Note: the PDK is modified. The flow below ran on ASAP7 with modified .lib files, in which the cells' delays, pin capacitances and power were randomly rescaled. The results are therefore not those of the original ASAP7. The other PDK files (.lef, .gds, wire RC) are unchanged.

--- config.mk ---
export PLATFORM = asap7
export DESIGN_NAME = alu
export DESIGN_NICKNAME = d
export VERILOG_FILES = /design/src/rtl/alu.sv
export SDC_FILE = /design/constraint.sdc
export NUM_CORES = 1
export LEC_CHECK = 0
export BC_NLDM_LIB_FILES = /design/modified/asap7sc7p5t_AO_RVT_FF_nldm_211120.lib /design/modified/asap7sc7p5t_INVBUF_RVT_FF_nldm_220122.lib /design/modified/asap7sc7p5t_OA_RVT_FF_nldm_211120.lib /design/modified/asap7sc7p5t_SIMPLE_RVT_FF_nldm_211120.lib /design/modified/asap7sc7p5t_SEQ_RVT_FF_nldm_220123.lib
export CAP_MARGIN = 25
export CELL_PAD_IN_SITES_DETAIL_PLACEMENT = 0
export CELL_PAD_IN_SITES_GLOBAL_PLACEMENT = 1
export CORE_MARGIN = 2.5
export CORE_UTILIZATION = 55
export CORNER = BC
export CTS_CLUSTER_SIZE = 8
export DETAILED_ROUTE_END_ITERATION = 16
export DONT_BUFFER_PORTS = 1
export GPL_ROUTABILITY_DRIVEN = 0
export HOLD_SLACK_MARGIN = 5.0
export PLACE_DENSITY_LB_ADDON = 0.1
export SYNTH_ARGS = -nofsm -noshare
export SYNTH_HDL_FRONTEND = slang
export SYNTH_SLANG_ARGS = --single-unit
export TNS_END_PERCENT = 20
--- constraint.sdc ---
# times in ps, capacitances in fF
create_clock -name clk -period 1475 [get_ports clk]
set_input_delay 73.75 -clock clk [delete_from_list [all_inputs] [get_ports clk]]
set_output_delay 73.75 -clock clk [all_outputs]
set_load 0.5 [all_outputs]
--- src/rtl/alu.sv ---
// 16-bit ALU for the execute stage: combinational result, registered {V,N,Z,C} flag file.
// Flags update only for non-bubbled ALU-class opcodes; C feeds back as carry-in for addc/subb.
module alu (
  input  logic        clk,
  input  logic        rst_n,
  input  logic [2:0]  opcode,
  input  logic [3:0]  alu_op,
  input  logic [15:0] lhs,
  input  logic [15:0] rhs,
  input  logic        bubble,
  output logic [15:0] result,
  output logic [3:0]  flags
);

  localparam int DATA_W = 16;

  typedef enum logic [2:0] {
    OPC_ALU_RR = 3'b000,
    OPC_ALU_RI = 3'b001,
    OPC_RSVD   = 3'b010,
    OPC_LUI    = 3'b011,
    OPC_STORE  = 3'b100,
    OPC_LOAD   = 3'b101,
    OPC_BRANCH = 3'b110,
    OPC_JALR   = 3'b111
  } opcode_e;

  typedef enum logic [3:0] {
    OP_AND  = 4'd0,
    OP_NAND = 4'd1,
    OP_OR   = 4'd2,
    OP_NOR  = 4'd3,
    OP_XOR  = 4'd4,
    OP_XNOR = 4'd5,
    OP_NOT  = 4'd6,
    OP_SHL  = 4'd7,
    OP_SHR  = 4'd8,
    OP_SAR  = 4'd9,
    OP_ROTL = 4'd10,
    OP_ROTR = 4'd11,
    OP_ADD  = 4'd12,
    OP_ADDC = 4'd13,
    OP_SUB  = 4'd14,
    OP_SUBB = 4'd15
  } alu_op_e;

  // Full adder shared by add/addc/sub/subb; subtraction arrives with b already inverted.
  function automatic logic [DATA_W:0] add_carry(
    input logic [DATA_W-1:0] a,
    input logic [DATA_W-1:0] b,
    input logic              cin
  );
    return {1'b0, a} + {1'b0, b} + {{DATA_W{1'b0}}, cin};
  endfunction

  function automatic logic add_overflow(
    input logic a_msb,
    input logic b_msb,
    input logic s_msb
  );
    return (a_msb == b_msb) && (s_msb != a_msb);
  endfunction

  // Returns {carry_out, result}. Shifting into a double-width window leaves the last
  // bit shifted out sitting next to the result, so amount 0 yields carry 0 for free.
  function automatic logic [DATA_W:0] shift_unit(
    input alu_op_e           op,
    input logic [DATA_W-1:0] a,
    input logic [3:0]        amt
  );
    logic        [2*DATA_W-1:0] w;
    logic signed [2*DATA_W-1:0] ws;
    logic        [DATA_W-1:0]   res;
    logic                       c;
    w   = '0;
    ws  = '0;
    res = a;
    c   = 1'b0;
    case (op)
      OP_SHL: begin
        w   = {{DATA_W{1'b0}}, a} << amt;
        res = w[DATA_W-1:0];
        c   = w[DATA_W];
      end
      OP_SHR: begin
        w   = {a, {DATA_W{1'b0}}} >> amt;
        res = w[2*DATA_W-1:DATA_W];
        c   = w[DATA_W-1];
      end
      OP_SAR: begin
        ws  = {a, {DATA_W{1'b0}}};
        ws  = ws >>> amt;
        res = ws[2*DATA_W-1:DATA_W];
        c   = ws[DATA_W-1];
      end
      OP_ROTL: begin
        w   = {a, a} << amt;
        res = w[2*DATA_W-1:DATA_W];
        c   = (amt != 4'd0) ? res[0] : 1'b0;
      end
      OP_ROTR: begin
        w   = {a, a} >> amt;
        res = w[DATA_W-1:0];
        c   = (amt != 4'd0) ? res[DATA_W-1] : 1'b0;
      end
      default: begin
        res = a;
        c   = 1'b0;
      end
    endcase
    return {c, res};
  endfunction

  logic [3:0]        r_flags;
  opcode_e           w_opc;
  alu_op_e           w_op;
  logic              w_is_alu;
  logic              w_is_sub;
  logic              w_cin;
  logic [DATA_W-1:0] w_b_op;
  logic [DATA_W:0]   w_sum;
  logic [DATA_W:0]   w_shift;
  logic [DATA_W:0]   w_addr;
  logic [DATA_W-1:0] w_alu_res;
  logic              w_alu_c;
  logic              w_alu_v;
  logic [3:0]        w_next_flags;
  logic              w_flag_we;

  assign w_opc    = opcode_e'(opcode);
  assign w_op     = alu_op_e'(alu_op);
  assign w_is_alu = (w_opc == OPC_ALU_RR) || (w_opc == OPC_ALU_RI);
  assign w_is_sub = (w_op == OP_SUB) || (w_op == OP_SUBB);

  always_comb begin
    w_cin = 1'b0;
    case (w_op)
      OP_ADDC, OP_SUBB: w_cin = r_flags[0];
      OP_SUB:           w_cin = 1'b1;
      default:          w_cin = 1'b0;
    endcase
  end

  assign w_b_op  = w_is_sub ? ~rhs : rhs;
  assign w_sum   = add_carry(lhs, w_b_op, w_cin);
  assign w_shift = shift_unit(w_op, lhs, rhs[3:0]);
  assign w_addr  = add_carry(lhs, rhs, 1'b0);

  always_comb begin
    w_alu_res = '0;
    w_alu_c   = 1'b0;
    w_alu_v   = 1'b0;
    case (w_op)
      OP_AND:  w_alu_res = lhs & rhs;
      OP_NAND: w_alu_res = ~(lhs & rhs);
      OP_OR:   w_alu_res = lhs | rhs;
      OP_NOR:  w_alu_res = ~(lhs | rhs);
      OP_XOR:  w_alu_res = lhs ^ rhs;
      OP_XNOR: w_alu_res = ~(lhs ^ rhs);
      OP_NOT:  w_alu_res = ~rhs;
      OP_SHL, OP_SHR, OP_SAR, OP_ROTL, OP_ROTR: begin
        w_alu_res = w_shift[DATA_W-1:0];
        w_alu_c   = w_shift[DATA_W];
      end
      OP_ADD, OP_ADDC, OP_SUB, OP_SUBB: begin
        w_alu_res = w_sum[DATA_W-1:0];
        w_alu_c   = w_sum[DATA_W];
        w_alu_v   = add_overflow(lhs[DATA_W-1], w_b_op[DATA_W-1], w_sum[DATA_W-1]);
      end
      default: w_alu_res = '0;
    endcase
  end

  always_comb begin
    result = w_addr[DATA_W-1:0];
    case (w_opc)
      OPC_ALU_RR, OPC_ALU_RI: result = w_alu_res;
      OPC_LUI:                result = lhs;
      default:                result = w_addr[DATA_W-1:0];
    endcase
  end

  assign w_next_flags = {w_alu_v, w_alu_res[DATA_W-1], (w_alu_res == '0), w_alu_c};
  assign w_flag_we    = w_is_alu && !bubble;

  // Flag register stage: holds the outcome of the last committed ALU-class instruction.
  always_ff @(posedge clk or negedge rst_n) begin
    if (!rst_n) begin
      r_flags <= 4'b0000;
    end else if (w_flag_we) begin
      r_flags <= w_next_flags;
    end
  end

  assign flags = r_flags;

endmodule

--- asap7_excerpts/config.mk ---
# From asap7/config.mk (excerpt)
# The design's config.mk overrides what is set with ?=.
export DONT_USE_CELLS          = *x1p*_ASAP7* *xp*_ASAP7*
export DONT_USE_CELLS          += SDF* ICG*
export MIN_ROUTING_LAYER       ?= M2
export MIN_CLK_ROUTING_LAYER   ?= M4
export MAX_ROUTING_LAYER       ?= M7
--- asap7_excerpts/tech.lef ---
# From asap7/lef/asap7_tech_1x_201209.lef (excerpt)
LAYER M2
  TYPE ROUTING ;
  DIRECTION HORIZONTAL ;
  WIDTH 0.018 ;
  PITCH 0.045 0.036 ;
END M2
LAYER M3
  TYPE ROUTING ;
  DIRECTION VERTICAL ;
  PITCH 0.036 ;
  WIDTH 0.018 ;
END M3
LAYER M4
  TYPE ROUTING ;
  DIRECTION HORIZONTAL ;
  PITCH 0.048 ;
  WIDTH 0.024 ;
END M4
LAYER M5
  TYPE ROUTING ;
  DIRECTION VERTICAL ;
  PITCH 0.048 ;
  WIDTH 0.024 ;
END M5
LAYER M6
  TYPE ROUTING ;
  DIRECTION HORIZONTAL ;
  PITCH 0.064 ;
  WIDTH 0.032 ;
END M6
LAYER M7
  TYPE ROUTING ;
  DIRECTION VERTICAL ;
  PITCH 0.064 ;
  WIDTH 0.032 ;
  TYPE ROUTING ;
  DIRECTION VERTICAL ;
END M7
# From asap7/lef/asap7sc7p5t_28_R_1x_220121a.lef (excerpt)
SITE asap7sc7p5t
  CLASS CORE ;
  SIZE 0.054 BY 0.270 ;
END asap7sc7p5t
--- asap7_excerpts/setRC.tcl ---
# From asap7/setRC.tcl (excerpt)
# Resistance in kohm and capacitance in fF, per um of wire. Final timing uses extracted values instead.
set_layer_rc -layer M2 -resistance 4.62311E-02 -capacitance 1.84542E-01
set_layer_rc -layer M3 -resistance 3.63251E-02 -capacitance 1.53955E-01
set_layer_rc -layer M4 -resistance 2.03083E-02 -capacitance 1.89434E-01
set_layer_rc -layer M5 -resistance 1.93005E-02 -capacitance 1.71593E-01
set_layer_rc -layer M6 -resistance 1.18619E-02 -capacitance 1.76146E-01
set_layer_rc -layer M7 -resistance 1.25311E-02 -capacitance 1.47030E-01
set_wire_rc -signal -resistance 3.23151E-02 -capacitance 1.73323E-01
set_wire_rc -clock -resistance 5.13971E-02 -capacitance 1.44549E-01
--- asap7_excerpts/modified/cells.lib ---
/* modified .lib (not the original values) */
/* Excerpt of the modified library that the flow read. It holds, for a selection of cell families,
   the type with the most total area after synthesis (run 1). Some cells of the worst setup path
   after synthesis (run 1) are included. Delay tables are given for some arcs of that path, cut to
   the rows and columns near its slews and loads. Where several tables fit an arc's edges, the
   slowest sets its delay; tables that set no delay on this path are left out. The other tables are
   samples, cut to their first index points. All files have the units and conditions of the first.
   Other cells, attributes and tables are omitted. */
/* /design/modified/asap7sc7p5t_AO_RVT_FF_nldm_211120.lib (modified) */
library (asap7sc7p5t_AO_RVT_FF_nldm_211120) {
  delay_model : table_lookup;
  capacitive_load_unit (1,ff);
  leakage_power_unit : "1pW";
  time_unit : "1ps";
  voltage_unit : "1V";
  nom_voltage : 0.77;
  lu_table_template (delay_template_7x7_x1) {
    variable_1 : input_net_transition;
    variable_2 : total_output_net_capacitance;
  }
  power_lut_template (power_template_7x7_x1) {
    variable_1 : input_transition_time;
    variable_2 : total_output_net_capacitance;
  }
  cell (AO21x1_ASAP7_75t_R) {
    area : 0.08748;
    leakage_power () {
      value : 43.468;
    }
    pin (Y) {
      direction : output;
      function : "(A1 * A2) + (B)";
      internal_power () {
        related_pin : "B";
        when : "(!A1 * !A2)";
        rise_power (power_template_7x7_x1) {
          index_1 ("5, 10, 20");
          index_2 ("0.72, 1.44");
          values ( \
            "0.113352, 0.118685", \
            "0.10791, 0.112298", \
            "0.104723, 0.1087" \
          );
        }
      }
    }
    pin (A1) {
      direction : input;
      capacitance : 0.595208;
      rise_capacitance : 0.595208;
      fall_capacitance : 0.587133;
    }
    pin (A2) {
      direction : input;
      capacitance : 0.608806;
      rise_capacitance : 0.608806;
      fall_capacitance : 0.608641;
    }
    pin (B) {
      direction : input;
      capacitance : 0.609084;
      rise_capacitance : 0.601745;
      fall_capacitance : 0.609084;
    }
  }
  cell (AO222x2_ASAP7_75t_R) {
    area : 0.17496;
    pin (Y) {
      direction : output;
      function : "(A1 * A2) + (B1 * B2) + (C1 * C2)";
      timing () {
        related_pin : "B2";
        timing_sense : positive_unate;
        timing_type : combinational;
        when : "(A1 * !A2 * B1 * !C1 * !C2)";
        cell_rise (delay_template_7x7_x1) {
          index_1 ("20, 40, 80");
          index_2 ("1.44, 2.88");
          values ( \
            "24.6564, 27.7813", \
            "28.2455, 31.4059", \
            "33.4739, 36.7469" \
          );
        }
      }
    }
    pin (A1) {
      direction : input;
      capacitance : 0.587529;
      rise_capacitance : 0.580092;
      fall_capacitance : 0.587529;
    }
    pin (A2) {
      direction : input;
      capacitance : 0.55476;
      rise_capacitance : 0.55476;
      fall_capacitance : 0.554622;
    }
    pin (B1) {
      direction : input;
      capacitance : 0.583846;
      rise_capacitance : 0.57705;
      fall_capacitance : 0.583846;
    }
    pin (B2) {
      direction : input;
      capacitance : 0.539291;
      rise_capacitance : 0.539291;
      fall_capacitance : 0.538435;
    }
    pin (C1) {
      direction : input;
      capacitance : 0.626268;
      rise_capacitance : 0.626268;
      fall_capacitance : 0.626169;
    }
    pin (C2) {
      direction : input;
      capacitance : 0.584979;
      rise_capacitance : 0.584979;
      fall_capacitance : 0.578092;
    }
  }
}
/* /design/modified/asap7sc7p5t_INVBUF_RVT_FF_nldm_220122.lib (modified) */
library (asap7sc7p5t_INVBUF_RVT_FF_nldm_211120) {
  lu_table_template (delay_template_7x7_x1) {
    variable_1 : input_net_transition;
    variable_2 : total_output_net_capacitance;
  }
  cell (BUFx2_ASAP7_75t_R) {
    area : 0.0729;
    leakage_power () {
      value : 33.9217;
    }
    pin (Y) {
      direction : output;
      function : "A";
    }
    pin (A) {
      direction : input;
      capacitance : 0.507797;
      rise_capacitance : 0.507797;
      fall_capacitance : 0.507501;
    }
  }
  cell (BUFx6f_ASAP7_75t_R) {
    area : 0.1458;
    pin (Y) {
      direction : output;
      function : "A";
      timing () {
        related_pin : "A";
        timing_sense : positive_unate;
        timing_type : combinational;
        cell_rise (delay_template_7x7_x1) {
          index_1 ("5, 10, 20");
          index_2 ("5.76, 11.52");
          values ( \
            "11.9768, 14.7087", \
            "13.4341, 16.1423", \
            "15.8101, 18.53" \
          );
        }
      }
    }
    pin (A) {
      direction : input;
      capacitance : 1.17318;
      rise_capacitance : 1.17318;
      fall_capacitance : 1.17007;
    }
  }
  cell (INVx1_ASAP7_75t_R) {
    area : 0.04374;
    leakage_power () {
      value : 20.222;
    }
    pin (Y) {
      direction : output;
      function : "!A";
      timing () {
        related_pin : "A";
        timing_sense : negative_unate;
        timing_type : combinational;
        cell_rise (delay_template_7x7_x1) {
          index_1 ("40, 80");
          index_2 ("1.44, 2.88");
          values ( \
            "25.0795, 34.9483", \
            "33.888, 47.0434" \
          );
        }
      }
    }
    pin (A) {
      direction : input;
      capacitance : 0.574321;
      rise_capacitance : 0.57429;
      fall_capacitance : 0.574321;
    }
  }
}
/* /design/modified/asap7sc7p5t_OA_RVT_FF_nldm_211120.lib (modified) */
library (asap7sc7p5t_OA_RVT_FF_nldm_211120) {
  lu_table_template (delay_template_7x7_x1) {
    variable_1 : input_net_transition;
    variable_2 : total_output_net_capacitance;
  }
  power_lut_template (power_template_7x7_x1) {
    variable_1 : input_transition_time;
    variable_2 : total_output_net_capacitance;
  }
  cell (OA211x2_ASAP7_75t_R) {
    area : 0.11664;
    leakage_power () {
      value : 47.2441;
    }
    pin (Y) {
      direction : output;
      function : "(A1 * B * C) + (A2 * B * C)";
      internal_power () {
        related_pin : "C";
        when : "(!A1 * A2 * B)";
        rise_power (power_template_7x7_x1) {
          index_1 ("5, 10");
          index_2 ("1.44, 2.88");
          values ( \
            "0.178985, 0.183664", \
            "0.177325, 0.181845" \
          );
        }
      }
    }
    pin (A1) {
      direction : input;
      capacitance : 0.454579;
      rise_capacitance : 0.450777;
      fall_capacitance : 0.454579;
    }
    pin (A2) {
      direction : input;
      capacitance : 0.479152;
      rise_capacitance : 0.478856;
      fall_capacitance : 0.479152;
    }
    pin (B) {
      direction : input;
      capacitance : 0.367094;
      rise_capacitance : 0.367094;
      fall_capacitance : 0.361444;
    }
    pin (C) {
      direction : input;
      capacitance : 0.375699;
      rise_capacitance : 0.375699;
      fall_capacitance : 0.368879;
    }
  }
  cell (OA33x2_ASAP7_75t_R) {
    area : 0.1458;
    pin (Y) {
      direction : output;
      function : "(A1 * B1) + (A1 * B2) + (A1 * B3) + (A2 * B1) + (A2 * B2) + (A2 * B3) + (A3 * B1) + (A3 * B2) + (A3 * B3)";
      timing () {
        related_pin : "A3";
        timing_sense : positive_unate;
        timing_type : combinational;
        when : "(!A1 * !A2 * B1 * B2 * B3)";
        cell_fall (delay_template_7x7_x1) {
          index_1 ("10, 20");
          index_2 ("1.44, 2.88");
          values ( \
            "51.3705, 56.6793", \
            "55.9447, 61.2483" \
          );
        }
      }
    }
    pin (A1) {
      direction : input;
      capacitance : 0.485966;
      rise_capacitance : 0.485204;
      fall_capacitance : 0.485966;
    }
    pin (A2) {
      direction : input;
      capacitance : 0.461502;
      rise_capacitance : 0.460439;
      fall_capacitance : 0.461502;
    }
    pin (A3) {
      direction : input;
      capacitance : 0.515375;
      rise_capacitance : 0.515375;
      fall_capacitance : 0.509342;
    }
    pin (B1) {
      direction : input;
      capacitance : 0.514783;
      rise_capacitance : 0.50843;
      fall_capacitance : 0.514783;
    }
    pin (B2) {
      direction : input;
      capacitance : 0.498466;
      rise_capacitance : 0.492061;
      fall_capacitance : 0.498466;
    }
    pin (B3) {
      direction : input;
      capacitance : 0.545063;
      rise_capacitance : 0.545063;
      fall_capacitance : 0.5448;
    }
  }
}
/* /design/modified/asap7sc7p5t_SIMPLE_RVT_FF_nldm_211120.lib (modified) */
library (asap7sc7p5t_SIMPLE_RVT_FF_nldm_250407) {
  lu_table_template (delay_template_7x7) {
    variable_1 : input_net_transition;
    variable_2 : total_output_net_capacitance;
  }
  power_lut_template (power_template_7x7) {
    variable_1 : input_transition_time;
    variable_2 : total_output_net_capacitance;
  }
  cell (AND2x2_ASAP7_75t_R) {
    area : 0.08748;
    cell_leakage_power : 35.6419;
    leakage_power () {
      value : 35.6419;
    }
    pin (Y) {
      direction : output;
      function : "(A * B)";
    }
    pin (A) {
      direction : input;
      capacitance : 0.458077;
      rise_capacitance : 0.458077;
      fall_capacitance : 0.448931;
    }
    pin (B) {
      direction : input;
      capacitance : 0.467379;
      rise_capacitance : 0.466673;
      fall_capacitance : 0.467379;
    }
  }
  cell (AND4x2_ASAP7_75t_R) {
    area : 0.11664;
    pin (Y) {
      direction : output;
      function : "(A * B * C * D)";
      timing () {
        related_pin : "A";
        timing_sense : positive_unate;
        timing_type : combinational;
        cell_rise (delay_template_7x7) {
          index_1 ("5, 10, 20");
          index_2 ("2.88, 5.76");
          values ( \
            "45.2876, 54.1808", \
            "47.2456, 56.1394", \
            "51.6387, 60.5171" \
          );
        }
      }
    }
    pin (A) {
      direction : input;
      capacitance : 0.532047;
      rise_capacitance : 0.531172;
      fall_capacitance : 0.532047;
    }
    pin (B) {
      direction : input;
      capacitance : 0.49705;
      rise_capacitance : 0.49705;
      fall_capacitance : 0.4882;
    }
    pin (C) {
      direction : input;
      capacitance : 0.495207;
      rise_capacitance : 0.495207;
      fall_capacitance : 0.48607;
    }
    pin (D) {
      direction : input;
      capacitance : 0.509569;
      rise_capacitance : 0.509569;
      fall_capacitance : 0.499666;
    }
  }
  cell (FAx1_ASAP7_75t_R) {
    area : 0.20412;
    pin (CON) {
      direction : output;
      function : "(!A * !B) + (!A * !CI) + (!B * !CI)";
      timing () {
        related_pin : "CI";
        timing_sense : negative_unate;
        timing_type : combinational;
        when : "(!A * B)";
        cell_rise (delay_template_7x7) {
          index_1 ("5, 10, 20");
          index_2 ("2.88, 5.76");
          values ( \
            "36.6445, 58.5992", \
            "38.8567, 60.8814", \
            "43.3726, 65.4778" \
          );
        }
      }
    }
    pin (SN) {
      direction : output;
      function : "(A * B * !CI) + (A * !B * CI) + (!A * B * CI) + (!A * !B * !CI)";
    }
    pin (A) {
      direction : input;
      capacitance : 1.79809;
      rise_capacitance : 1.79809;
      fall_capacitance : 1.79643;
    }
    pin (B) {
      direction : input;
      capacitance : 1.97294;
      rise_capacitance : 1.97006;
      fall_capacitance : 1.97294;
    }
    pin (CI) {
      direction : input;
      capacitance : 1.45314;
      rise_capacitance : 1.45116;
      fall_capacitance : 1.45314;
    }
  }
  cell (MAJx2_ASAP7_75t_R) {
    area : 0.13122;
    cell_leakage_power : 68.8392;
    leakage_power () {
      value : 68.8392;
    }
    pin (Y) {
      direction : output;
      function : "(A * B) + (A * C) + (B * C)";
    }
    pin (A) {
      direction : input;
      capacitance : 0.580878;
      rise_capacitance : 0.580878;
      fall_capacitance : 0.580609;
    }
    pin (B) {
      direction : input;
      capacitance : 1.10062;
      rise_capacitance : 1.09089;
      fall_capacitance : 1.10062;
    }
    pin (C) {
      direction : input;
      capacitance : 0.947813;
      rise_capacitance : 0.945569;
      fall_capacitance : 0.947813;
    }
  }
  cell (NAND2x1_ASAP7_75t_R) {
    area : 0.08748;
    cell_leakage_power : 56.2276;
    leakage_power () {
      value : 56.2276;
    }
    pin (Y) {
      direction : output;
      function : "(!A) + (!B)";
      timing () {
        related_pin : "A";
        timing_sense : negative_unate;
        timing_type : combinational;
        cell_rise (delay_template_7x7) {
          index_1 ("5, 10, 20");
          index_2 ("0.72, 1.44");
          values ( \
            "9.84877, 12.3916", \
            "11.9304, 14.4884", \
            "15.6138, 18.6574" \
          );
        }
      }
    }
    pin (A) {
      direction : input;
      capacitance : 0.906343;
      rise_capacitance : 0.906343;
      fall_capacitance : 0.87806;
    }
    pin (B) {
      direction : input;
      capacitance : 0.907662;
      rise_capacitance : 0.90631;
      fall_capacitance : 0.907662;
    }
  }
  cell (NOR2x1_ASAP7_75t_R) {
    area : 0.08748;
    cell_leakage_power : 20.6428;
    leakage_power () {
      value : 20.6428;
    }
    pin (Y) {
      direction : output;
      function : "(!A * !B)";
      timing () {
        related_pin : "B";
        timing_sense : negative_unate;
        timing_type : combinational;
        cell_fall (delay_template_7x7) {
          index_1 ("20, 40, 80");
          index_2 ("0.72, 1.44, 2.88");
          values ( \
            "14.537, 18.8537, 25.757", \
            "18.3417, 23.9529, 33.0122", \
            "23.3751, 30.7575, 42.6667" \
          );
        }
      }
    }
    pin (A) {
      direction : input;
      capacitance : 0.806186;
      rise_capacitance : 0.779035;
      fall_capacitance : 0.806186;
    }
    pin (B) {
      direction : input;
      capacitance : 0.817101;
      rise_capacitance : 0.817101;
      fall_capacitance : 0.81565;
    }
  }
  cell (OR3x1_ASAP7_75t_R) {
    area : 0.08748;
    cell_leakage_power : 40.7718;
    leakage_power () {
      value : 40.7718;
    }
    pin (Y) {
      direction : output;
      function : "(A) + (B) + (C)";
      timing () {
        related_pin : "A";
        timing_sense : positive_unate;
        timing_type : combinational;
        cell_rise (delay_template_7x7) {
          index_1 ("5, 10");
          index_2 ("0.72, 1.44, 2.88");
          values ( \
            "13.3806, 16.1686, 21.3942", \
            "15.2655, 18.057, 23.2927" \
          );
        }
      }
    }
    pin (A) {
      direction : input;
      capacitance : 0.568715;
      rise_capacitance : 0.568715;
      fall_capacitance : 0.567646;
    }
    pin (B) {
      direction : input;
      capacitance : 0.533473;
      rise_capacitance : 0.52327;
      fall_capacitance : 0.533473;
    }
    pin (C) {
      direction : input;
      capacitance : 0.562253;
      rise_capacitance : 0.550852;
      fall_capacitance : 0.562253;
    }
  }
  cell (TIEHIx1_ASAP7_75t_R) {
    area : 0.04374;
    cell_leakage_power : 0.717822;
    leakage_power () {
      value : 0.717822;
    }
    pin (H) {
      direction : output;
      function : "1";
    }
  }
  cell (XNOR2x2_ASAP7_75t_R) {
    area : 0.16038;
    cell_leakage_power : 125.036;
    leakage_power () {
      value : 125.036;
    }
    pin (Y) {
      direction : output;
      function : "(A * B) + (!A * !B)";
      timing () {
        related_pin : "B";
        timing_sense : negative_unate;
        timing_type : combinational;
        when : "!A";
        cell_fall (delay_template_7x7) {
          index_1 ("10, 20, 40, 80");
          index_2 ("1.44, 2.88");
          values ( \
            "32.7153, 36.0041", \
            "35.1414, 38.4319", \
            "38.4979, 41.7581", \
            "43.1964, 46.432" \
          );
        }
      }
      internal_power () {
        related_pin : "B";
        rise_power (power_template_7x7) {
          index_1 ("5, 10, 20");
          index_2 ("1.44, 2.88");
          values ( \
            "0.896882, 0.911036", \
            "0.888314, 0.901621", \
            "0.88312, 0.896693" \
          );
        }
      }
    }
    pin (A) {
      direction : input;
      capacitance : 0.909082;
      rise_capacitance : 0.903697;
      fall_capacitance : 0.909082;
    }
    pin (B) {
      direction : input;
      capacitance : 0.852046;
      rise_capacitance : 0.852046;
      fall_capacitance : 0.771302;
    }
  }
}
/* /design/modified/asap7sc7p5t_SEQ_RVT_FF_nldm_220123.lib (modified) */
library (asap7sc7p5t_SEQ_RVT_FF_nldm_220123) {
  lu_table_template (delay_template_7x7) {
    variable_1 : input_net_transition;
    variable_2 : total_output_net_capacitance;
  }
  cell (DFFASRHQNx1_ASAP7_75t_R) {
    area : 0.37908;
    leakage_power () {
      value : 139.19;
    }
    pin (QN) {
      direction : output;
      function : "IQN";
      timing () {
        related_pin : "CLK";
        timing_sense : non_unate;
        timing_type : rising_edge;
        cell_rise (delay_template_7x7) {
          index_1 ("5, 10, 20");
          index_2 ("0.72, 1.44");
          values ( \
            "49.1354, 53.8328", \
            "51.1505, 55.8613", \
            "54.7518, 59.4632" \
          );
        }
      }
    }
    pin (CLK) {
      direction : input;
      capacitance : 0.477994;
      rise_capacitance : 0.477994;
      fall_capacitance : 0.47781;
    }
    pin (D) {
      direction : input;
      capacitance : 0.592258;
      rise_capacitance : 0.592258;
      fall_capacitance : 0.589485;
    }
    pin (RESETN) {
      direction : input;
      capacitance : 0.762764;
      rise_capacitance : 0.762764;
      fall_capacitance : 0.760288;
    }
    pin (SETN) {
      direction : input;
      capacitance : 1.10624;
      rise_capacitance : 1.104;
      fall_capacitance : 1.10624;
    }
    ff (IQN,IQNN) {
      clear : "!SETN";
      clocked_on : "CLK";
      next_state : "!D";
      preset : "!RESETN";
    }
  }
}
Results with the modified .lib:
# ---- Yosys cells after proc, flatten, opt, wreduce, memory -nomap -nowiden
# Index checks and enable logic that the tools add are counted.
dict set report op_classes {
  n_addsub 3
  eq_ne 19
  shift 5
  mux 10
  n_bitwise 7
  n_reduce_logical 13
}
# operator n
set ops {}
lappend ops {{$pmux 16 s9} 1}
lappend ops {{$pmux 16 s5} 1}
lappend ops {{$not 16->16} 4}
lappend ops {{$eq 4x4->1 const B} 8}
lappend ops {{$pmux 16 s2} 1}
lappend ops {{$shl 32x4->32} 1}
lappend ops {{$shr 32x4->16} 1}
lappend ops {{$shr 32x4->32} 1}
lappend ops {{$sshr 32x4->32} 1}
lappend ops {{$add 16x16->17} 1}
lappend ops {{$add 17x1->17} 1}
lappend ops {{$shl 16x4->17} 1}
lappend ops {{$add 16x16->16} 1}
lappend ops {{$and 16x16->16} 1}
lappend ops {{$eq 4x3->1 const B} 4}
lappend ops {{$logic_not 16->1} 1}
lappend ops {{$mux 16} 1}
lappend ops {{$or 16x16->16} 1}
lappend ops {{$xor 16x16->16} 1}
lappend ops {{$eq 4x2->1 const B} 2}
lappend ops {{$pmux 1 s5} 1}
lappend ops {{$reduce_or 5->1} 1}
lappend ops {{$eq 4x1->1 const B} 1}
lappend ops {{$logic_not 4->1} 1}
lappend ops {{other kinds (13)} 19}
dict set report word_totals {
  register_bits 4
  input_bits 42
}

# ---- Logic depth before layout (Yosys ltp)
# Gate-level depths: netlist (run 1).
dict set report logic_depth {
  ltp_word 8
  ltp_mapped 18
  depth_no_buf 17
}

# ---- Worst setup path after synthesis (run 1)
# No wires, ideal clock.
dict set report synth_path {
  kind {input port to output port}
  start {input port alu_op[3]}
  end {output port result[12]}
  arrival_ps 594.1
  required_time_ps 1401.2
  slack_ps 807.1
  path_stages 18
  path_buffers 5
  cell_sequence {BUFx6f -> AND3x1 -> BUFx6f -> BUFx2 -> BUFx2 -> BUFx2 -> XNOR2x2 -> FAx1 -> FAx1 -> INVx1 -> AO222x2 -> AND4x2 -> NOR2x1 -> OA21x2 -> XOR2x2 -> OA21x2 -> OA33x2 -> OAI21x1}
}
dict set report synth_via {
  elab_chain_cells 7
}
# item line_no
set synth_rtl {}
lappend synth_rtl {{start, declared} 7} ;# input logic [3:0] alu_op,
lappend synth_rtl {{$eq 4x4->1} {133, 137, 153}}
lappend synth_rtl {{$logic_or 1x1->1} 133} ;# assign w_is_sub = (w_op == OP_SUB) || (w_op == OP_SUBB);
lappend synth_rtl {{$mux 16} 144} ;# assign w_b_op = w_is_sub ? ~rhs : rhs;
lappend synth_rtl {{$add 16x16->17} 53} ;# return {1'b0, a} + {1'b0, b} + {{DATA_W{1'b0}}, cin};
lappend synth_rtl {{$add 17x1->17} 53}
lappend synth_rtl {{$pmux 16 s9 (*)} 153} ;# case (w_op)
lappend synth_rtl {{$pmux 16 s2 (*)} 176} ;# case (w_opc)
lappend synth_rtl {{end, declared} 11} ;# output logic [15:0] result,
# Mark *: on every way between the ends. The rest lies on a longest branch, timed or not.

# ---- Worst setup path after layout (run 1)
dict set report layout_path {
  start {input port rhs[0]}
  end {output port result[15]}
}
dict set report layout_via {
  elab_chain_cells 6
}
# item line_no
set layout_rtl {}
lappend layout_rtl {{start, declared} 9} ;# input logic [15:0] rhs,
lappend layout_rtl {{$not 16->16} 144}
lappend layout_rtl {{$mux 16} 144}
lappend layout_rtl {{$add 16x16->17} 53}
lappend layout_rtl {{$add 17x1->17} 53}
lappend layout_rtl {{$pmux 16 s9} 153}
lappend layout_rtl {{$pmux 16 s2 (*)} 176}
# Marked as above.

# ---- Use of the excerpt's cells after synthesis (run 1)
# lib_cell n area_um2
set synth_cell_usage {}
lappend synth_cell_usage {OA211x2 88 10.264}
lappend synth_cell_usage {AO21x1 107 9.360}
lappend synth_cell_usage {XNOR2x2 55 8.821}
lappend synth_cell_usage {BUFx2 100 7.290}
lappend synth_cell_usage {NAND2x1 73 6.386}
lappend synth_cell_usage {OR3x1 73 6.386}
lappend synth_cell_usage {AND2x2 55 4.811}
lappend synth_cell_usage {NOR2x1 35 3.062}
lappend synth_cell_usage {INVx1 61 2.668}
lappend synth_cell_usage {MAJx2 19 2.493}
lappend synth_cell_usage {DFFASRHQNx1 4 1.516}
lappend synth_cell_usage {OA33x2 8 1.166}
lappend synth_cell_usage {FAx1 5 1.021}
lappend synth_cell_usage {AO222x2 2 0.350}
lappend synth_cell_usage {BUFx6f 2 0.292}
lappend synth_cell_usage {AND4x2 1 0.117}
lappend synth_cell_usage {TIEHIx1 1 0.044}
lappend synth_cell_usage {{other types (33)} 353 43.813}
lappend synth_cell_usage {{all cells} 1042 109.860}

# ---- Cell delays on the worst setup path before layout (run 1)
# No wires, ideal clock.
dict set report synth_path_start {
  kind {input port to output port}
  input_arrival_ps 73.8
}
# lib_cell arc edge_in_out input_transition_ps output_load_fF arc_delay_ps
set synth_path_arcs {}
lappend synth_path_arcs {BUFx6f A->Y rise->rise 0.0 6.13 10.7}
lappend synth_path_arcs {AND3x1 B->Y rise->rise 8.8 1.17 31.9}
lappend synth_path_arcs {BUFx6f A->Y rise->rise 19.5 7.94 16.7}
lappend synth_path_arcs {BUFx2 A->Y rise->rise 10.8 7.21 21.4}
lappend synth_path_arcs {BUFx2 A->Y rise->rise 22.5 8.15 25.3}
lappend synth_path_arcs {BUFx2 A->Y rise->rise 25.3 6.82 24.1}
lappend synth_path_arcs {XNOR2x2 B->Y rise->fall 21.7 1.45 35.5}
lappend synth_path_arcs {FAx1 CI->CON fall->rise 11.0 3.06 40.7}
lappend synth_path_arcs {FAx1 B->CON rise->fall 77.5 0.57 36.0}
lappend synth_path_arcs {INVx1 A->Y fall->rise 43.9 1.44 26.0}
lappend synth_path_arcs {AO222x2 B2->Y rise->rise 31.5 1.44 26.7}
lappend synth_path_arcs {AND4x2 A->Y rise->rise 11.4 3.27 49.1}
lappend synth_path_arcs {NOR2x1 B->Y rise->fall 29.7 0.52 15.0}
lappend synth_path_arcs {OA21x2 A1->Y fall->fall 19.4 3.28 40.3}
lappend synth_path_arcs {XOR2x2 A->Y fall->fall 22.1 1.02 29.6}
lappend synth_path_arcs {OA21x2 A2->Y fall->fall 9.8 0.51 29.0}
lappend synth_path_arcs {OA33x2 A3->Y fall->fall 10.3 1.16 50.5}
lappend synth_path_arcs {OAI21x1 B->Y fall->rise 19.6 0.50 12.0}
dict set report synth_path_end {
  arrival_ps 594.1
  required_time_ps 1401.2
  slack_ps 807.1
}

Results with the modified .lib:
==> results.sh, run 1 <==
export IMPL_critPathBufInv=2
export IMPL_vias=10720
export IMPL_worstMarginPinSlew_ps=225.0
export IMPL_cts_tree="done"
export IMPL_crit_top_cell="MAJx2"
export IMPL_antenna_cells=0
export IMPL_finalSetupViolCount=0
export IMPL_syn2layout_area_growth_pct=-3.649
export IMPL_routed_via_density=10.20
export IMPL_die_h_um=19.13
export IMPL_nets=997
export IMPL_io_pins=62
export IMPL_n_fill_cell=1152
export IMPL_crit_chain="NAND2x1 > INVx2 > FAx1 > MAJx2 > NAND2x1 > AND2x2 > FAx1 > INVx1 > MAJx2 > AO221x1 > OA211x2 > OR4x1 > MAJx2 > OA21x2 > MAJx2 > XNOR2x2 > AO211x2"
export IMPL_htreeDepth=1
export IMPL_synth_simple_area_share_pct=30.83
export IMPL_layout_drive_gt1_share_pct=39.77
export IMPL_drt_total_wl_mm=3.612
export IMPL_clk_pin_slew_ps=7
export IMPL_tns_ps=0
export IMPL_crit_type="input port to output port"
export IMPL_syn_area_per_cell_um2=0.1054
export IMPL_gr_usage_all_layers_pct=11.08
export IMPL_grt_pass1_vias=8897
export IMPL_synth_compound_area_share_pct=45.15
export IMPL_max_cap_violations=0
export IMPL_std_cell_rows=51
export IMPL_synthCells=1042
export IMPL_io_buffers=0
export IMPL_power_density_nw_per_um2=995.9
export IMPL_outcome="complete, no violations"
export IMPL_critPathTopFamily="adder cells"
export IMPL_cts_sinks=4
export IMPL_largest_reg_flops=4
export IMPL_rsz0062_at_grt="false"
export IMPL_clkLatencyLatePin_ps=30
export IMPL_layout_commonest_cell="AO21x1"
export IMPL_postCtsSetupBuffers=0
export IMPL_cp_data_arrival_time_ps=675
export IMPL_fin_worst_skew_ps=0.02586
export IMPL_timing_final_ws_setup_ps=725.8
export IMPL_start_util_pct=56.61
export IMPL_die_w_um=19.13
export IMPL_ys_warn_count=1
export IMPL_drt_iter0_markers=456
export IMPL_core_um2=194.1
export IMPL_dp_slack_ps=763.9
export IMPL_slowest_delay_ps=54
export IMPL_antenna_left=0
export IMPL_fin_crit_sh_pct=50.80
export IMPL_cts_root_buf="BUFx4"
export IMPL_die_area_um2=366.1
export IMPL_regArea_um2=1.516
export IMPL_cts_resized=0
export IMPL_final_max_slew_viol_count=0
export IMPL_fin_crit_ps=749.2
export IMPL_leakage_uw=0.03861
export IMPL_route_detailed_drc=0
export IMPL_ir_drop_v=0.0002523
export IMPL_synth_area_um2=109.9
export IMPL_cpMaxStageDelayCell="NAND2x1"
export IMPL_critPathRequiredTime_ps=1401
export IMPL_postCtsHoldBufs=0
export IMPL_multi_input_area_um2=97.60
export IMPL_grt_max_degree=88
export IMPL_maxSlewHeadroom_pct=29.69
export IMPL_numCtsBuffers=3
export IMPL_gr_total_overflow=0
export IMPL_synth_fa_ha_area_share_pct=3.198
export IMPL_clock_fmax_ghz=1.335
export IMPL_crit_fanout=87
export IMPL_dr_pass1_iters=4
export IMPL_async_flop_share_pct=100.0
export IMPL_cp_end_kind="output port"
export IMPL_hold_class="input port to asynchronous set/reset pin"
export IMPL_grt_pass1_wl_mm=5.217
export IMPL_yosysSeqAreaShare_pct=1.380
export IMPL_finalHoldViolCount=0
export IMPL_ys_seq_elements=4
export IMPL_most_common_layout_cells="AO21x1 (107), OA211x2 (88), NAND2x1 (73), OR3x1 (73)"
export IMPL_ys_flop_type="DFFASRHQNx1"
export IMPL_wl_per_cell_um=3.440
export IMPL_synth_cell_types=50
export IMPL_hpwl_mm=2.706
export IMPL_synth_comb_area_leader="compound AO/OA/AOI/OAI gates"
export IMPL_synthXorXnorAreaFrac_pct=9.648
export IMPL_startpoint_type="input port"
export IMPL_cts_max_path_buffers=2
[path summary, 6_finish.rpt]
path                       slack [ps]              endpoint            startpoint  cells after the start
setup / recovery                  726            result[15]                rhs[0]                     17
hold / removal                     19  flags[1]$_DFFE_PN0P_                 rst_n                      0
setup reg to reg                  905  flags[1]$_DFFE_PN0P_  flags[0]$_DFFE_PN0P_                     14
hold reg to reg                    69  flags[2]$_DFFE_PN0P_  flags[2]$_DFFE_PN0P_                      2
max in group asynchronous        1443  flags[0]$_DFFE_PN0P_                 rst_n                      0
min in group clk                   69  flags[2]$_DFFE_PN0P_  flags[2]$_DFFE_PN0P_                      2
[cells by family (layout without fill, tap and decap cells)]
group                    Yosys count  count (layout)
AO/OA/AOI/OAI                    416             416
buffers and inverters            169              72
AND/OR/NAND/NOR                  362             362
flip-flops                         4               4
other                              1               4
adder cells (fa/ha/maj)           24              24
XOR/XNOR                          66              66
[cell usage after synthesis (8+ instances only)]
master   count  area, um2
AO21x1     107      9.360
BUFx2      100      7.290
OA211x2     88      10.26
NAND2x1     73      6.386
OR3x1       73      6.386
INVx1       61      2.668
OA21x2      61      6.226
AND2x2      55      4.811
XNOR2x2     55      8.821
NOR2x1      35      3.062
OR2x2       31      2.712
AND3x1      30      2.624
AO221x1     27      3.937
OAI21x1     27      3.149
AO32x1      25      2.916
AND4x1      23      2.347
MAJx2       19      2.493
OR4x1       19      1.939
OAI22x1     11      1.604
AO211x2     10      2.333
NAND3x1     10      1.604
XOR2x2      10      1.604
AO22x1       9      1.181
OA22x2       8      1.166
OA33x2       8      1.166
[stage by stage]
step | util, % | instance area, um2 | cells | hold slack, ps | power, uW
after floorplan | - | 110.0 | 1045 | 51.27 | 97.21
after global placement | 54.38 | 105.5 | 1047 | 51.35 | 98.24
after detailed placement | 54.38 | 105.5 | 1047 | 51.37 | 98.94
after CTS | 54.54 | 105.9 | 1050 | 18.69 | 104.0
after global routing | 54.54 | 105.9 | 1050 | 18.21 | 108.9
final | 54.54 | 105.9 | 1050 | 18.58 | 105.4
[routing by layer]
| metal | track usage, % | wire length, um | up-vias |
|---|---|---|---|
| M1 | - | - | 3720 |
| M2 | 25.33 | 1209 | 5770 |
| M3 | 21.62 | 1661 | 1136 |
| M4 | 4.242 | 602 | 87 |
| M5 | 2.422 | 139 | 2 |
| M6 | 0 | 0 | 0 |
| M7 | 0 | 0 | - |
[worst reg2reg max path, stage by stage (launching register included)]
cell and delay [ps]:
DFFASRHQNx1 48, INVx1 26, NAND2x1 16, AO21x1 26, FAx1 49, FAx1 39
INVx1 28, AO222x2 28, AND4x2 52, OA211x2 47, OA21x2 33, OA31x2 40
AND5x2 45, AND5x1 52, AO32x2 25
[where the power goes]
part	total [uW]	internal (uW)	switching (uW)	leakage (uW)
registers	3.81	3.70	0.118	0.000315
clock network	4.79	3.18	1.61	0.0000890
logic	96.8	45.5	51.3	0.0382
total	105	52.3	53.0	0.0386
[layout make-up]
| type | count | area share, % |
|---|---|---|
| Inverter | 65 | 2.769 |
| Multi-Input combinational cell | 868 | 92.20 |
| Timing Repair Buffer | 4 | 0.3306 |
| Sequential cell | 4 | 1.433 |
| Tie cell | 4 | 0.1653 |
| Clock buffer | 3 | 0.2893 |
| Tap cell | 102 | 2.810 |
No activity file was read; power rests on OpenSTA's default activity.
==> inputs of run 2 (changes only) <==
CORE_UTILIZATION = 46   (was 55)
clock period = 685 ps   (was 1475 ps; I/O delays follow)
Results with the modified .lib:
==> run 2 against run 1 <==
Combinational power increased by 120%. Global-route usage decreased by 0.95 points. Critical path type unchanged. Sequential power increased by 120%. Wire length increased by 4.0%. Clock power increased by 110%. Cell area increased by 1.1%. Sequential share of layout area about the same.
==> results.sh, run 2 (synthesized netlist as in run 1, its figures left out) <==
export IMPL_outcome="complete, no violations"
export IMPL_clkPwrFrac_pct=4.4
export IMPL_placed_cells=1064
export IMPL_most_common_layout_cells="AO21x1 (107), OA211x2 (88), NAND2x1 (73), OR3x1 (73)"
export IMPL_htreeDepth=1
export IMPL_max_cap_violations=0
export IMPL_final_max_slew_viol_count=0
export IMPL_cpMaxStageDelayCell="OA211x2"
export IMPL_gr_total_overflow=0
export IMPL_cts_max_path_buffers=2
export IMPL_io_buffers=0
export IMPL_hpwl_mm=2.777
export IMPL_std_cell_rows=56
export IMPL_finalHoldViolCount=0
export IMPL_critPathTopFamily="adder cells"
export IMPL_critPathRequiredTime_ps=651
export IMPL_antenna_cells=0
export IMPL_wl_m2_mm=1.396
export IMPL_grt_pass1_vias=8525
export IMPL_comb_power_share_pct=92.0
export IMPL_timing_final_ws_setup_ps=61.95
export IMPL_tns_ps=0
export IMPL_die_h_um=20.45
export IMPL_cp_end_kind="output port"
export IMPL_crit_type="input port to output port"
export IMPL_cellInternalPower_uw=112.5
export IMPL_fin_worst_skew_ps=0.2978
export IMPL_startpoint_type="input port"
export IMPL_routed_top_layer="M5"
export IMPL_final_cells=1070
export IMPL_crit_chain="NAND2x1 > INVx2 > FAx1 > MAJx2 > NAND2x1 > AND2x2 > FAx1 > INVx1 > MAJx2 > AO221x1 > OA211x2 > OR4x1 > MAJx2 > OA21x2 > MAJx2 > XNOR2x2 > AO211x2"
export IMPL_dr_pass1_iters=4
export IMPL_cts_sinks=4
export IMPL_grt_pass1_wl_mm=5.319
export IMPL_rsz0062_at_grt="false"
export IMPL_io_pins=62
export IMPL_cts_root_buf="BUFx4"
export IMPL_wl_per_cell_um=3.510
export IMPL_numCtsBuffers=3
export IMPL_layout_commonest_cell="AO21x1"
export IMPL_syn2layout_area_growth_pct=-2.628
export IMPL_fin_crit_ps=623.0
export IMPL_start_util_pct=47.21
export IMPL_drt_total_wl_mm=3.756
export IMPL_wl_m4_um=515
export IMPL_cp_data_arrival_time_ps=589
export IMPL_die_area_um2=418.4
export IMPL_power_density_nw_per_um2=2123
export IMPL_slowest_delay_ps=49
export IMPL_antenna_left=0
export IMPL_layout_drive_gt1_share_pct=40.40
export IMPL_switching_share_pct=50.44
export IMPL_largest_reg_flops=4
export IMPL_clock_fmax_ghz=1.605
export IMPL_nets=1007
export IMPL_wl_m3_mm=1.776
export IMPL_crit_top_cell="MAJx2"
export IMPL_cts_tree="done"
export IMPL_vias=10470
export IMPL_crit_fanout=87
export IMPL_clk_pin_slew_ps=7
export IMPL_dp_slack_ps=89.57
export IMPL_critPathBufInv=2
export IMPL_switching_power_uw=114.6
export IMPL_drt_iter0_markers=431
export IMPL_finalSetupViolCount=0
export IMPL_maxSlewHeadroom_pct=53.06
export IMPL_ir_drop_v=0.0006723
export IMPL_routed_via_density=9.784
export IMPL_die_w_um=20.45
export IMPL_gr_usage_all_layers_pct=10.12
export IMPL_core_um2=232.7
export IMPL_fin_crit_sh_pct=90.96
export IMPL_leakage_uw=0.03890
export IMPL_worstMarginPinSlew_ps=150.2
export IMPL_pwr_share_seq_pct=3.6
export IMPL_clkLatencyLatePin_ps=30
export IMPL_cts_resized=0
export IMPL_grt_max_degree=88
export IMPL_hold_class="input port to asynchronous set/reset pin"
export IMPL_route_detailed_drc=0
## run 2: worst min-delay path: stages
cell and delay (ps):
BUFx2 9, BUFx2 10, BUFx2 14
## run 2: layout make-up
type | count | area [um2]
Sequential cell | 4 | 1.516
Inverter | 65 | 2.931
Fill cell | 1360 | 125.7
Clock buffer | 3 | 0.3062
Timing Repair Buffer | 14 | 1.181
Tap cell | 112 | 3.266
Tie cell | 4 | 0.1750
Multi-Input combinational cell | 868 | 97.60
## run 2: path summary, 6_finish.rpt
kind / start / slack, ps / to / cells past startpoint
worst max-delay path: rhs[0] / 62 / result[15] / 17
min in group clk: opcode[1] / 38 / flags[2]$_DFFE_PN0P_ / 3
worst max register to register: flags[0]$_DFFE_PN0P_ / 114 / flags[1]$_DFFE_PN0P_ / 14
worst min-delay path: rst_n / 11 / flags[3]$_DFFE_PN0P_ / 3
max in group asynchronous: rst_n / 661 / flags[1]$_DFFE_PN0P_ / 3
worst min register to register: flags[2]$_DFFE_PN0P_ / 68 / flags[2]$_DFFE_PN0P_ / 2
## run 2: routing by layer
layer	GRT usage, %	up-vias
M1	-	3741
M2	23.82	5891
M3	20.57	790
M4	3.599	47
M5	0.6729	0
M6	0	0
M7	0	-
## run 2: what timing repair did
item,in CTS,in global routing
setup buffers,0,0
hold buffers,3,0
endpoints found under the hold margin,4,0
## run 2: power groups by stage
stage | Sequential, uW | Clock (uW) | Combinational [uW]
2_1_floorplan | 8.29 | 0 | 201
6_report | 8.22 | 10.0 | 209
4_1_cts | 8.23 | 10.2 | 207
5_1_grt | 8.30 | 10.9 | 217
3_5_place_dp | 8.32 | 0 | 206
3_3_place_gp | 8.32 | 0 | 206
## run 2: through the flow
| step | cell area [um2] | hold WS (ps) | util [%] | total power, uW |
|---|---|---|---|---|
| after floorplan | 110.0 | 11.77 | - | 209.3 |
| after global placement | 106.4 | 11.85 | 45.75 | 214.6 |
| after detailed placement | 106.4 | 11.85 | 45.75 | 214.0 |
| after CTS | 107.0 | 11.09 | 45.97 | 225.1 |
| after global routing | 107.0 | 12.32 | 45.97 | 235.8 |
| final | 107.0 | 11.07 | 45.97 | 227.2 |
==> inputs of run 3 (changes only) <==
ABC_AREA = 1   (was default)
CORE_UTILIZATION = 45   (was 46)
Results with the modified .lib:
==> run 3 against run 2 <==
Maximum frequency grew 16%. Flip-flop and latch count unchanged. Wire length shrank 13%. Sequential power increased by 11%. Worst hold slack improved by 0.24 ps. Worst setup slack improved by 87 ps. Register-to-register slack gained 110 ps. Total power fell by 1.1%. Die area is 1.3% lower. Global-route usage is 0.96 points lower. Critical endpoint is now result[13].
==> results.sh, run 3 <==
export IMPL_outcome="complete, no violations"
export IMPL_power_uw=224.7
export IMPL_postCtsSetupBuffers=0
export IMPL_grt_pass1_wl_mm=4.740
export IMPL_ys_warn_count=1
export IMPL_tns_ps=0
export IMPL_layout_drive_gt1_share_pct=14.10
export IMPL_finalSetupViolCount=0
export IMPL_maxSlewHeadroom_pct=53.40
export IMPL_gr_usage_all_layers_pct=9.166
export IMPL_cts_sinks=4
export IMPL_die_area_um2=413.1
export IMPL_synth_largest_area_cell="NAND2x1"
export IMPL_die_h_um=20.32
export IMPL_ys_seq_elements=4
export IMPL_largest_reg_flops=4
export IMPL_vias=8896
export IMPL_io_pins=62
export IMPL_route_detailed_drc=0
export IMPL_dr_pass1_iters=4
export IMPL_io_buffers=0
export IMPL_start_util_pct=45.73
export IMPL_most_common_layout_cells="NAND2x1 (206), AOI21x1 (143), NOR2x1 (134)"
export IMPL_cts_max_path_buffers=2
export IMPL_yosysSeqAreaShare_pct=1.435
export IMPL_startpoint_type="input port"
export IMPL_rsz0062_at_grt="false"
export IMPL_fin_worst_skew_ps=0.3368
export IMPL_clock_fmax_ghz=1.867
export IMPL_synth_cell_types=40
export IMPL_wl_per_cell_um=2.924
export IMPL_cts_tree="done"
export IMPL_htreeDepth=1
export IMPL_max_cap_violations=0
export IMPL_drt_total_wl_mm=3.272
export IMPL_cp_end_kind="output port"
export IMPL_grt_pass1_vias=7921
export IMPL_antenna_cells=0
export IMPL_fin_crit_ps=535.7
export IMPL_critPathRequiredTime_ps=651
export IMPL_power_density_nw_per_um2=2118
export IMPL_drt_iter0_markers=163
export IMPL_synth_area_leaders="NAND2x1 (17%), AOI21x1 (16%), NOR2x1 (11%), AO21x1 (7.9%), NAND3x1 (7.1%)"
export IMPL_final_max_slew_viol_count=0
export IMPL_gr_total_overflow=0
export IMPL_clkLatencyLatePin_ps=30
export IMPL_syn2layout_area_growth_pct=0.3728
export IMPL_syn_area_per_cell_um2=0.1012
export IMPL_hpwl_mm=2.737
export IMPL_grt_max_degree=50
export IMPL_r2r_start="flags[0]$_DFFE_PN0P_"
export IMPL_die_w_um=20.32
export IMPL_synthCells=1044
export IMPL_hold_class="input port to asynchronous set/reset pin"
export IMPL_crit_fanout=22
export IMPL_fin_crit_sh_pct=78.21
export IMPL_synth_area_um2=105.7
export IMPL_finalHoldViolCount=0
export IMPL_std_cell_rows=56
export IMPL_crit_type="input port to output port"
export IMPL_rr_worst_depth=16
export IMPL_r2r_end="flags[1]$_DFFE_PN0P_"
export IMPL_cp_data_arrival_time_ps=501
export IMPL_numCtsBuffers=3
export IMPL_synth_top_cell_area_share_pct=17.05
export IMPL_clk_pin_slew_ps=7
export IMPL_antenna_left=0
export IMPL_cts_resized=0
export IMPL_async_flop_share_pct=100.0
export IMPL_layout_commonest_cell="NAND2x1"
export IMPL_ff2ff_setup_slack_ps=221
export IMPL_ir_drop_v=0.0008695
export IMPL_routed_via_density=7.950
export IMPL_core_um2=231.1
export IMPL_yosys_top_cells_count="NAND2x1 (206), AOI21x1 (143), NOR2x1 (134), INVx1 (97), AO21x1 (96)"
export IMPL_nets=1056
export IMPL_crit_end="result[13]"
export IMPL_post_synth_top_count_cell="NAND2x1"
export IMPL_crit_start="rhs[0]"
export IMPL_cts_root_buf="BUFx4"
export IMPL_worstMarginPinSlew_ps=149.1
export IMPL_leakage_uw=0.04119
export IMPL_ys_flop_type="DFFASRHQNx1"
==> run 3: timing repair <==
item,CTS,global route
hold buffers,3,0
endpoints found under the setup margin,0,0
hold endpoints to repair,4,0
==> run 3: worst min path at each step <==
stage	slack [ps]	endpoint	depth (start not counted)
4_1_cts	11	flags[3]$_DFFE_PN0P_	3
3_3_place_gp	12	flags[3]$_DFFE_PN0P_	0
2_1_floorplan	12	flags[0]$_DFFE_PN0P_	0
3_5_place_dp	12	flags[1]$_DFFE_PN0P_	0
6_report	11	flags[3]$_DFFE_PN0P_	3
5_1_grt	12	flags[3]$_DFFE_PN0P_	3
==> run 3: power breakdown <==
| part | leakage [uW] | internal, uW | switching [uW] | total (uW) |
|---|---|---|---|---|
| Sequential | 0.000318 | 8.25 | 0.860 | 9.11 |
| Clock | 0.0000890 | 6.84 | 3.39 | 10.2 |
| Combinational | 0.0408 | 71.7 | 134 | 205 |
| Total | 0.0412 | 86.8 | 138 | 225 |
==> run 3: layout make-up <==
class	count	area, um2
clock buffers	3	0.3062
fillers	1379	125.0
inverters	121	5.715
multi-input cells	866	94.35
flip-flops and latches	4	1.516
well taps	112	3.266
tie cells	4	0.1750
repair buffers	9	0.7436
==> run 3: kinds of logic after synthesis <==
logic type,after synthesis,synth area share (%)
other,1,0.04139
adders and majority gates,5,0.9658
DFF,4,1.435
buffers and inverters,173,9.244
and+or+nand+nor,448,41.35
xor gates and xnor gates,54,8.306
AOI/OAI and AO/OA,359,38.66
==> run 3: metrics by stage <==
stage / util [%] / std cells / area (um2) / worst slack, ps / hold WS (ps)
2_1_floorplan: - / 1047 / 105.8 / 178.2 / 11.77
3_3_place_gp: 45.68 / 1113 / 105.5 / 162.1 / 11.85
3_5_place_dp: 45.68 / 1113 / 105.5 / 155.0 / 11.85
4_1_cts: 45.90 / 1119 / 106.1 / 154.2 / 11.47
5_1_grt: 45.90 / 1119 / 106.1 / 136.4 / 12.40
6_report: 45.90 / 1119 / 106.1 / 149.3 / 11.31
==> run 3: metal layers <==
layer	wire (um)	share of wire, %	vias up	global-route usage [%]
M1	-	-	3392	-
M2	1240	38	4929	20.76
M3	1623	50	501	19.54
M4	262	8.0	74	1.302
M5	146	4.5	0	2.361
M6	0	0	0	0
M7	0	0	-	0
==> run 3: worst max-delay path: stages <==
cell and delay, ps:
NAND2x1 44, INVx1 37, FAx1 48, AND2x2 41
OAI21x1 20, FAx1 41, OA211x2 49, NOR2x1 20
NAND2x1 17, AO21x1 21, INVx1 11, AO21x1 27
AO21x1 23, XOR2x2 31, AOI22x1 9, NAND2x1 19
